**src/rtl/dmux_pkg.sv**
```systemverilog
// dmux_pkg: shared constants, the buffered entry type and the lane decode
// used by the dmux4_stream slice.
package dmux_pkg;

  localparam int DMUX_WIDTH = 16;  // default payload width
  localparam int LANES      = 4;   // number of output lanes
  localparam int CNT_W      = 16;  // width of each per-lane pop counter

  // One buffered transfer at the default payload width: destination lane
  // in the upper bits, payload below it.
  typedef struct packed {
    logic [1:0]            sel;
    logic [DMUX_WIDTH-1:0] data;
  } entry_t;

  // Lane number to one-hot lane mask.
  function automatic logic [LANES-1:0] lane_onehot(input logic [1:0] sel);
    logic [LANES-1:0] mask;
    mask      = '0;
    mask[sel] = 1'b1;
    return mask;
  endfunction

endpackage

```
**src/rtl/dmux4_stream_fifo2.sv**
```systemverilog
// fifo2: generic 2-entry in-order valid/ready FIFO.
// The push side ready is registered, so it depends only on the occupancy and
// never on the pop side handshake of the same cycle: a full FIFO refuses a
// push even while it is being popped.
module fifo2 #(
  parameter int DW    = 18,
  parameter int DEPTH = 2
) (
  input  logic          clk,
  input  logic          rst,
  input  logic          push_valid_i,
  output logic          push_ready_o,
  input  logic [DW-1:0] push_data_i,
  output logic          pop_valid_o,
  input  logic          pop_ready_i,
  output logic [DW-1:0] pop_data_o
);

  logic [DW-1:0] mem_q [2];
  logic          wr_ptr_q, wr_ptr_d;
  logic          rd_ptr_q, rd_ptr_d;
  logic [1:0]    count_q, count_d;
  logic          ready_q;
  logic          push;
  logic          pop;

  assign push = push_valid_i & ready_q;
  assign pop  = pop_ready_i & (count_q != 2'd0);

  // Next pointers and occupancy from this cycle's push/pop handshakes.
  always_comb begin
    // NOTE: every combinational output gets a default first, so no path
    // through this block can leave a value unassigned and infer a latch.
    wr_ptr_d = wr_ptr_q;
    rd_ptr_d = rd_ptr_q;
    count_d  = count_q;
    if (push) wr_ptr_d = ~wr_ptr_q;
    if (pop)  rd_ptr_d = ~rd_ptr_q;
    case ({push, pop})
      2'b10:   count_d = count_q + 2'd1;
      2'b01:   count_d = count_q - 2'd1;
      default: count_d = count_q;
    endcase
  end

  // Pointer, occupancy and registered push-ready state.
  always_ff @(posedge clk or posedge rst) begin
    // NOTE: state registers use non-blocking assignments so every flop
    // samples the pre-edge values regardless of statement order.
    if (rst) begin
      wr_ptr_q <= 1'b0;
      rd_ptr_q <= 1'b0;
      count_q  <= 2'd0;
      ready_q  <= 1'b0;
    end else begin
      wr_ptr_q <= wr_ptr_d;
      rd_ptr_q <= rd_ptr_d;
      count_q  <= count_d;
      ready_q  <= (count_d < 2'(DEPTH));
    end
  end

  // Entry storage, written at the write pointer on an accepted push.
  always_ff @(posedge clk) begin
    // NOTE: storage is deliberately not reset; the occupancy count alone
    // decides whether an entry is live, so stale contents are never visible.
    if (push) mem_q[wr_ptr_q] <= push_data_i;
  end

  assign push_ready_o = ready_q;
  assign pop_valid_o  = (count_q != 2'd0);
  assign pop_data_o   = mem_q[rd_ptr_q];

endmodule

```
**src/rtl/dmux4_stream.sv**
```systemverilog
// dmux4_stream: 1-to-4 stream demultiplexer with a 2-entry buffer.
// Each accepted {in_sel, in_data} pair is delivered exactly once, in order,
// to the lane named by in_sel. out_data is shared by all lanes and holds its
// last value while the buffer is empty.
// Optional feature: define DMUX_CNT_EN to add the per-lane pop counter
// output cnt (lane n at bits [16n+15:16n]).
module dmux4_stream
  import dmux_pkg::*;
#(
  parameter int WIDTH = DMUX_WIDTH,
  parameter int DEPTH = 2
) (
  input  logic             clk,
  input  logic             reset,
  input  logic [WIDTH-1:0] in_data,
  input  logic [1:0]       in_sel,
  input  logic             in_valid,
  output logic             in_ready,
  output logic [WIDTH-1:0] out_data,
  output logic [3:0]       out_valid,
  input  logic [3:0]       out_ready
`ifdef DMUX_CNT_EN
  ,
  output logic [LANES*CNT_W-1:0] cnt
`endif
);

  // Entry at this instance's payload width; same layout as dmux_pkg::entry_t.
  typedef struct packed {
    logic [1:0]       sel;
    logic [WIDTH-1:0] data;
  } lane_entry_t;

  lane_entry_t      push_entry;
  lane_entry_t      head;
  logic             head_valid;
  logic [LANES-1:0] head_mask;
  logic             pop;
  logic [WIDTH-1:0] last_data_q;

  assign push_entry = '{sel: in_sel, data: in_data};

  fifo2 #(
    .DW    ($bits(lane_entry_t)),
    .DEPTH (DEPTH)
  ) u_fifo (
    .clk          (clk),
    .rst          (reset),
    .push_valid_i (in_valid),
    .push_ready_o (in_ready),
    .push_data_i  (push_entry),
    .pop_valid_o  (head_valid),
    .pop_ready_i  (pop),
    .pop_data_o   (head)
  );

  // Only the selected lane's ready can retire the head.
  assign head_mask = lane_onehot(head.sel);
  assign out_valid = head_valid ? head_mask : '0;
  assign pop       = |(out_valid & out_ready);
  assign out_data  = head_valid ? head.data : last_data_q;

  // Remember the head payload so out_data holds it once the buffer drains.
  always_ff @(posedge clk or posedge reset) begin
    if (reset) begin
      last_data_q <= '0;
    end else if (head_valid) begin
      last_data_q <= head.data;
    end
  end

`ifdef DMUX_CNT_EN
  logic [CNT_W-1:0] cnt_q [LANES];

  // Count completed pops per lane; each counter wraps naturally at 16 bits.
  always_ff @(posedge clk or posedge reset) begin
    if (reset) begin
      for (int n = 0; n < LANES; n++) cnt_q[n] <= '0;
    end else if (pop) begin
      cnt_q[head.sel] <= cnt_q[head.sel] + 1'b1;
    end
  end

  for (genvar n = 0; n < LANES; n++) begin : g_cnt
    assign cnt[n*CNT_W +: CNT_W] = cnt_q[n];
  end
`endif

endmodule

```
**config.mk**
```make
export PLATFORM = ihp-sg13g2
export DESIGN_NAME = dmux4_stream
export DESIGN_NICKNAME = d
export VERILOG_FILES = /design/src/rtl/dmux_pkg.sv /design/src/rtl/dmux4_stream_fifo2.sv /design/src/rtl/dmux4_stream.sv
export SDC_FILE = /design/constraint.sdc
export NUM_CORES = 1
export LEC_CHECK = 0
export BUFFER_PORTS_ARGS = -buffer_cell sg13g2_buf_2
export CORE_UTILIZATION = 50
export CTS_CLUSTER_DIAMETER = 30
export DETAILED_ROUTE_END_ITERATION = 16
export GPL_TIMING_DRIVEN = 0
export PLACE_DENSITY = 0.77
export REMOVE_ABC_BUFFERS = 1
export SETUP_SLACK_MARGIN = 0.02
export SYNTH_ARGS = -nofsm -noshare
export SYNTH_HDL_FRONTEND = slang
export SYNTH_SLANG_ARGS = --single-unit
```
**constraint.sdc**
```tcl
create_clock -name clk -period 1.55 [get_ports clk]
set_clock_uncertainty 0.15 [all_clocks]
set_input_delay 0.2325 -clock clk [delete_from_list [all_inputs] [get_ports clk]]
set_output_delay 0.2325 -clock clk [all_outputs]
set_load 0.05 [all_outputs]
```
==> metrics.csv, run 1 <==
metric;value;unit
post-route-min-period;1.55;ns
relSlewSlack;89.4;%
fin_hold_ws;0.0257;ns
yosysSeqAreaShare;61.7;%
hold_path.class;in -> reg;
core;0.00858;mm2
cts_sinks;57;
setup_tns;-0.00125;ns
final_hold_viol_count;0;
totalWireLength;8.97;mm
avgSynthCellArea;22.3;um2
drtIter0Drc;75;
start_kind;flip-flop;
synth.top_cell.area_share;61.7;%
dieArea;0.0169;mm2
die_w;130;um
cp-end-kind;flip-flop;
wl_per_cell;24.7;um
worst_slew_pin_slew;0.267;ns
first_pass_iters;4;
grt.overflow.total;0;
drc;0;
clk_path_buf_depth;2;
io_pins;46;
cp.arrival;1.62;ns
fmax;645;MHz
detail-route-antenna-nets;0;
synth_cell_type_count;20;
ys_top_cells_by_area;dfrbpq_1 62%, mux2_1 16%, a21oi_1 3.8%;
nets;383;
yosys.area.top_type;dfrbpq_1;
cpMostUsedCell;buf_1;
area_growth;49.7;%
syn_inst;203;
antenna_found_initial;0;
initial_core_util;52.7;%
clk_pin_slew;0.03;ns
num_vias;1925;
slowest_delay;0.21;ns
finalSetupViolCount;1;
final_cell_mix;54 x dfrbpq_1, 37 x mux2_1, 36 x tiehi, 33 x buf_2, 29 x buf_1;
status;complete, but fails checks;
ys_ff_latch;57;
synth_area;0.00453;mm2
cts_root_buffer;buf_4;
crit_type;reg -> reg;
path_delay_family;buffers and inverters;
critPathRequiredTime;1.62;ns
rsz0062_at_grt;yes;
cp_cell_sequence;buf_8 > buf_16 > nor2b_2 > a21oi_1 > o21ai_1 > buf_1 > buf_1 > buf_1 > buf_1 > buf_1 > buf_2 > buf_2 > buf_2 > buf_2;
place_hpwl;5.84;mm
cap_violations;0;
globalRouteTotalUtil;6.89;%
cts.htree.levels;4;
fin_ws;-0.00125;ns
worstPathMaxFanout;8;
worst-r2r-setup-slack;-0.001;ns
taps;0;
fillers;310;
layout_commonest_cell;dfrbpq_1;
gp_congestion;0.484;
num_rows;24;
n_antenna_cell;0;
drt-vias-per-instance;5.30;
port_buffers;45;
ys_warn_count;1;
drive_above_1_share;31.7;%
violations;fanout limit, setup timing;
grt_pass1_wl;12.6;mm
cts_tree;done;
path_buf_inv;11;
place_ws;-0.247;ns
fanout_violations;1;
grt_pass1_vias;1994;
clk_latency;0.33;ns
slowest_stage;dfrbpq_2;
maxSlewViolCount;0;
finalCritPeriodShare;100;%
grt_max_degree;17;
cts_made_buffers;17;
die_y;130;um
-- worst paths after layout --
| check | start | endpoint | cells after the start |
|---|---|---|---|
| setup / recovery | u_fifo.rd_ptr_q | last_data_q[0] | 14 |
| hold / removal | in_valid | u_fifo.wr_ptr_q | 3 |
| setup reg to reg | u_fifo.rd_ptr_q | last_data_q[0] | 14 |
| hold reg to reg | last_data_q[2] | last_data_q[2] | 2 |
| max in group asynchronous | reset | last_data_q[1] | 3 |
| min in group asynchronous | reset | last_data_q[2] | 3 |
-- synthesized netlist by cell type --
cell type / count
a21oi_1: 19
and2_1: 3
buf_1: 9
buf_2: 1
buf_4: 1
buf_8: 1
dfrbpq_1: 57
inv_1: 2
mux2_1: 39
mux4_1: 3
nand2_1: 20
nor2_1: 5
nor2b_1: 18
nor3_1: 3
nor4_1: 1
o21ai_1: 16
or2_1: 1
or4_1: 1
tiehi: 1
xnor2_1: 2
-- sequential cells by signal (all words and copies together), names as in the netlist --
signal,cells
last_data_q,16
u_fifo.count_q,2
u_fifo.mem_q,36
u_fifo.push_ready_o,1
u_fifo.rd_ptr_q,1
u_fifo.wr_ptr_q,1
-- area by class of cell --
type / count / area, um2 / area share, %
Sequential cell: 57 / 2800 / 41.3
Clock inverter: 7 / 38.1 / 0.562
Clock buffer: 17 / 392 / 5.78
Tie cell: 36 / 261 / 3.86
Multi-Input combinational cell: 131 / 1720 / 25.3
Inverter: 2 / 10.9 / 0.161
Timing Repair Buffer: 113 / 1560 / 23.0
-- logic make-up after synthesis --
| family | Yosys count | synth area share, % |
|---|---|---|
| flip-flops | 57 | 61.7 |
| AND/OR/NAND/NOR | 52 | 9.58 |
| multiplexers | 42 | 18.2 |
| AO/OA/AOI/OAI | 35 | 7.02 |
| buffers and inverters | 14 | 2.73 |
| XOR/XNOR | 2 | 0.642 |
| other | 1 | 0.160 |
-- what timing repair did --
action	4_1_cts	5_1_grt
setup endpoints to repair	28	29
hold endpoints to repair	36	0
gates resized for setup	47	56
hold buffers	18	0
setup buffers	17	17
pin swaps	3	17
-- routing by layer --
layer | global-route usage [%] | wire (um) | up-vias
Metal4 | 0.551 | 161 | 0
Metal2 | 18.2 | 5420 | 866
Metal1 | - | - | 1033
Metal3 | 10.0 | 3390 | 26
Metal5 | 0 | 0 | -
-- metrics by stage --
step	utilization (%)	instance area, um2	cells
6_report	79.0	6770	363
5_1_grt	79.0	6770	363
4_1_cts	73.6	6320	349
3_5_place_dp	60.8	5210	290
3_3_place_gp	59.2	5070	271
2_1_floorplan	-	4670	226
-- tightest hold or removal path, delay by kind of cell --
family / cells / cell delay [ns]
simple gates: 1 / 0.10
xor+xnor: 1 / 0.08
buf+inv: 1 / 0.06
Power of run 1 is not shown: default switching activity piles up to over one toggle a cycle in this logic, so the estimate is an artifact.
==> run 2: changes to the inputs <==
Settings changed: BUFFER_PORTS_ARGS -buffer_cell sg13g2_buf_2 to default, DONT_BUFFER_PORTS from default to 1, PLACE_DENSITY 0.77 to 0.71.
==> run 2 against run 1 <==
  * Cell area decreased by 10%
  * The run still ends with fanout limit, setup timing unresolved
  * Final cell count down 16%
  * Critical path depth is 9 lower
  * Sequential cell count unchanged
  * Core utilization shrank 8.1 points
  * Non-clock buffer count decreased by 58
  * Maximum frequency shrank 7.5%
==> metrics.csv, run 2 (same netlist as run 1, synthesis figures left out) <==
metric;value;unit;change
num_vias;1651;;-14%
cts_root_buffer;buf_4;;
cp.arrival;1.29;ns;-0.33 ns
worstReg2RegStart;u_fifo.rd_ptr_q;;
grt.metal3_usage;10.4;%;+0.39 points
reg2reg_depth;10;;-4
path_buf_inv;2;;-9
detail-route-antenna-nets;0;;unchanged
io_pins;46;;unchanged
maxSlewViolCount;0;;unchanged
totalWireLength;8.30;mm;-7.5%
largest-register;u_fifo.mem_q;;
first_pass_iters;4;;unchanged
relSlewSlack;75.7;%;-14 points
wl_per_cell;27.2;um;+10%
drt-vias-per-instance;5.41;;+2.1%
reg2reg_to;u_fifo.count_q[0];;
post-route-min-period;1.68;ns;+0.125 ns
layout_commonest_cell;dfrbpq_1;;
grt_max_degree;17;;unchanged
core;0.00858;mm2;unchanged
status;complete, but fails checks;;
grt.overflow.total;0;;unchanged
taps;0;;unchanged
fillers;368;;+19%
fmax;596;MHz;-7.5%
cp_num_cells;5;;-9
endpoint;out_data[13];;
nets;325;;-15%
fin_ws;-0.127;ns;-0.125 ns
clk_pin_slew;0.03;ns;about the same
hold_path.class;in -> reg;;
metal4_usage;0;%;-0.55 points
n_antenna_cell;0;;unchanged
fanout_violations;1;;unchanged
finalCritPeriodShare;108;%;+8.1 points
cp_cell_sequence;buf_8 > buf_16 > nor2b_1 > a21oi_1 > o21ai_1;;
worst-r2r-setup-slack;-0.08;ns;-0.08 ns
drtIter0Drc;44;;-41%
cts_made_buffers;17;;unchanged
start_kind;flip-flop;;
largest_registers;u_fifo.mem_q: 36 flops, last_data_q: 16 flops, u_fifo.count_q: 2 flops;;
die_w;130;um;unchanged
final_cell_mix;53 x dfrbpq_1, 37 x mux2_1, 36 x tiehi, 23 x buf_8, 19 x dlygate4sd3_1;;
area_growth;34.3;%;
critPathRequiredTime;1.17;ns;-0.45 ns
finalSetupViolCount;23;;+22
cp-end-kind;primary output;;
gp_congestion;0.471;;-2.7%
top_usage_layer;Metal2;;
grt_pass1_wl;12.3;mm;-2.4%
crit_type;reg -> out;;
antenna_found_initial;0;;unchanged
cap_violations;0;;unchanged
final_hold_viol_count;0;;unchanged
violations;fanout limit, setup timing;;
cts.htree.levels;4;;unchanged
worstSetupStartpoint;u_fifo.rd_ptr_q;;
clk_path_buf_depth;2;;unchanged
drc;0;;unchanged
dieArea;0.0169;mm2;unchanged
num_rows;24;;unchanged
path_delay_family;compound AO/OA/AOI/OAI gates;;
slowest_delay;0.48;ns;+0.27 ns
place_hpwl;5.67;mm;-3.0%
grt_use_metal2;18.2;%;unchanged
cts_tree;done;;
globalRouteTotalUtil;6.89;%;about the same
largest_reg_flops;36;;unchanged
cts_sinks;57;;unchanged
port_buffers;0;;-100%
initial_core_util;52.7;%;unchanged
clk_latency;0.33;ns;about the same
drive_above_1_share;23.6;%;-8.1 points
worst_slew_pin_slew;0.609;ns;+0.342 ns
setup_tns;-2.27;ns;-2.27 ns
worstPathMaxFanout;4;;-4
place_ws;-0.385;ns;-0.138 ns
rsz0062_at_grt;yes;;
grt_pass1_vias;1762;;-12%
slowest_stage;o21ai_1;;
die_y;130;um;unchanged
==> run 2: how the worst min path moves through the flow <==
stage	start	endpoint	depth (start not counted)	slack (ns)
global route	in_valid	u_fifo.count_q[1]	3	0.02
detailed placement	u_fifo.wr_ptr_q	u_fifo.wr_ptr_q	1	0.14
floorplan	u_fifo.wr_ptr_q	u_fifo.wr_ptr_q	1	0.12
CTS	in_valid	u_fifo.count_q[1]	3	0.01
finish	in_valid	u_fifo.count_q[1]	3	0.03
global placement	u_fifo.wr_ptr_q	u_fifo.wr_ptr_q	1	0.13
==> run 2: cell type report <==
type	instances	area [um2]	share of cell area [%]
sequential	57	2800	46.1
multi-input combinational	131	1730	28.4
timing repair buffer	55	847	13.9
clock buffer	17	392	6.45
tie	36	261	4.30
clock inverter	7	38.1	0.627
inverter	2	12.7	0.209
==> run 2: what timing repair did <==
action                     CTS  global route
hold buffers                19             0
pin swaps                    8            16
setup endpoints to repair   61            29
hold endpoints to repair    38             0
gates cloned                 0             0
setup buffers               11             8
resized for setup           47            31
==> run 2: metal layers <==
layer / vias up / routed length (um)
Metal2: 710 / 4780
Metal4: 0 / 120
Metal1: 917 / -
Metal5: - / 0
Metal3: 24 / 3400
==> run 2: tightest hold or removal path, cell delays in order <==
cell,delay [ns]
and2_1,0.08
a21oi_1,0.11
nor4_1,0.05
==> run 2: metrics by stage <==
step | hold slack (ns) | std cells | util, % | area, um2
2_1_floorplan | 0.121 | 226 | - | 4670
3_3_place_gp | 0.134 | 226 | 54.4 | 4670
3_5_place_dp | 0.137 | 244 | 55.9 | 4800
4_1_cts | 0.0148 | 297 | 68.1 | 5840
5_1_grt | 0.0239 | 305 | 70.9 | 6080
6_report | 0.0293 | 305 | 70.9 | 6080
Power of run 2 is left out for the same reason.
==> run 3: changes to the inputs <==
Settings changed: CORE_UTILIZATION 50 to 40, PLACE_DENSITY 0.71 to 0.6.
==> run 3 against run 2 <==
  * The flow still finishes with violations (fanout limit, setup timing)
  * Routed wire length shrank 4.3%
  * Die area rose by 18%
  * Register-to-register slack improved by 0.12 ns
  * Final cell count down 1.6%
  * Critical path depth did not move
  * Non-clock buffer count is 5 lower
  * First-iteration DRC count rose to 2.9 times the previous value
  * Cell area decreased by 0.81%
==> metrics.csv, run 3 (same netlist as run 1, synthesis figures left out) <==
metric;value;unit;change
totalWireLength;7.94;mm;-4.3%
fin_hold_ws;0.0154;ns;-0.0139 ns
num_vias;1666;;+0.91%
cts_sinks;57;;unchanged
cts.htree.levels;4;;unchanged
drt-vias-per-instance;5.55;;+2.6%
cts_made_buffers;17;;unchanged
fanout_violations;1;;unchanged
num_rows;27;;+13%
worstReg2RegStart;u_fifo.rd_ptr_q;;
clk_pin_slew;0.03;ns;about the same
layout_commonest_cell;dfrbpq_1;;
reg2reg_depth;7;;-3
grt_max_degree;17;;unchanged
cp-end-kind;primary output;;
place_hpwl;5.59;mm;-1.4%
seq_area;0.00280;mm2;about the same
fillers;567;;+54%
finalSetupViolCount;20;;-13%
cap_violations;0;;unchanged
initial_core_util;41.8;%;-11 points
hold_path.class;in -> async;;
drc;0;;unchanged
worstPathMaxFanout;5;;+1
finalCritPeriodShare;107;%;-1.6 points
io_pins;46;;unchanged
path_delay_family;compound AO/OA/AOI/OAI gates;;
area_growth;33.2;%;
drive_above_1_share;20.3;%;-3.3 points
first_pass_iters;4;;unchanged
wl_per_cell;26.5;um;-2.7%
violations;fanout limit, setup timing;;
multi_input_comb_area;0.00170;mm2;-1.8%
slowest_stage;o21ai_1;;
clk_path_buf_depth;2;;unchanged
n_antenna_cell;0;;unchanged
top_usage_layer;Metal2;;
fin_cells;300;;-1.6%
grt_pass1_vias;1781;;+1.1%
status;complete, but fails checks;;
fin_ws;-0.102;ns;+0.0250 ns
final_hold_viol_count;0;;unchanged
largest-register;u_fifo.mem_q;;
grt.metal3_usage;9.51;%;-0.88 points
gp_congestion;0.471;;unchanged
worst_slew_pin_slew;0.592;ns;-0.0162 ns
die_w;141;um;+8.6%
globalRouteTotalUtil;5.75;%;-1.1 points
nets;320;;-1.5%
maxSlewViolCount;0;;unchanged
grt_pass1_wl;12.0;mm;-2.9%
dpl.cell_count;244;;unchanged
post-route-min-period;1.65;ns;-0.0250 ns
metal4_usage;0.116;%;+0.12 points
cts_root_buffer;buf_4;;
clk_latency;0.33;ns;about the same
fmax;605;MHz;+1.5%
taps;0;;unchanged
cts_tree;done;;
cp_cell_sequence;buf_8 > buf_8 > nor2b_1 > a21oi_1 > o21ai_1;;
setup_tns;-1.66;ns;+0.616 ns
crit_type;reg -> out;;
antenna_found_initial;0;;unchanged
largest_registers;u_fifo.mem_q: 36 flops, last_data_q: 16 flops, u_fifo.count_q: 2 flops;;
relSlewSlack;76.4;%;+0.65 points
core;0.0108;mm2;+26%
largest_reg_flops;36;;unchanged
die_y;141;um;+8.6%
rsz0062_at_grt;yes;;
grt_use_metal2;13.9;%;-4.3 points
dieArea;0.0200;mm2;+18%
start_kind;flip-flop;;
detail-route-antenna-nets;0;;unchanged
reg2reg_to;u_fifo.push_ready_o;;
worst-r2r-setup-slack;0.04;ns;+0.12 ns
port_buffers;0;;unchanged
path_buf_inv;2;;unchanged
final_cell_mix;54 x dfrbpq_1, 37 x mux2_1, 36 x tiehi, 23 x buf_8;;
critPathRequiredTime;1.17;ns;about the same
drtIter0Drc;126;;+190%
grt.overflow.total;0;;unchanged
cpMostUsedCell;buf_8;;
slowest_delay;0.46;ns;-0.02 ns
cp.arrival;1.27;ns;-0.02 ns
-- run 3: cell types whose count changed in the layout (fill, tap and decap cells not counted), moves of 2 or more --
cell     before  now
buf_2         6    4
buf_1        15   13
a21oi_2       7    4
nand2_1      17   19
nand2_2       3    1
buf_4         6    4
nor2b_2      10    8
a21oi_1      12   15
nor2b_1       8   10
-- run 3: worst reg2reg max path: cells and delay by family (launching register included) --
family / cells / stage delay, ns
AND/OR/NAND/NOR: 2 / 0.30
multiplexers: 2 / 0.46
buffers and inverters: 3 / 0.27
flip-flops: 1 / 0.21
-- run 3: what timing repair did --
| item | in CTS | in global routing |
|---|---|---|
| endpoints found under the setup margin | 54 | 23 |
| resized for setup | 45 | 20 |
| endpoints found under the hold margin | 38 | 0 |
| hold buffers | 19 | 0 |
| pin swaps | 11 | 15 |
| setup buffers | 11 | 2 |
-- run 3: routing by layer --
metal   vias up  routed length, um
Metal2      747               4390
Metal1      903                  -
Metal3       16               3510
Metal5        -                  0
Metal4        0                 51
-- run 3: how the worst max path moves through the flow --
stage	cells after the start	slack, ns	endpoint	from
final	5	-0.10	out_data[10]	u_fifo.rd_ptr_q
after global routing	5	-0.20	out_data[3]	u_fifo.rd_ptr_q
after CTS	5	-0.14	out_data[2]	u_fifo.rd_ptr_q
after detailed placement	3	-0.13	out_valid[2]	u_fifo.rd_ptr_q
after global placement	2	-0.85	last_data_q[6]	u_fifo.count_q[0]
after floorplan	2	-0.30	last_data_q[0]	u_fifo.count_q[0]
-- run 3: layout make-up --
cell class / count / area share, %
sequential: 57 / 46.4
multi-input combinational: 131 / 28.1
timing repair buffer: 50 / 13.8
clock buffer: 17 / 6.50
tie: 36 / 4.33
clock inverter: 7 / 0.632
inverter: 2 / 0.211
-- run 3: through the flow --
| step | setup slack, ns | utilization [%] | cell area (um2) |
|---|---|---|---|
| after CTS | -0.138 | 54.2 | 5870 |
| after detailed placement | -0.133 | 44.3 | 4800 |
| after global routing | -0.196 | 55.7 | 6030 |
| final | -0.102 | 55.7 | 6030 |
| after global placement | -0.852 | 43.1 | 4670 |
| after floorplan | -0.300 | - | 4670 |
Power of run 3 is left out for the same reason.
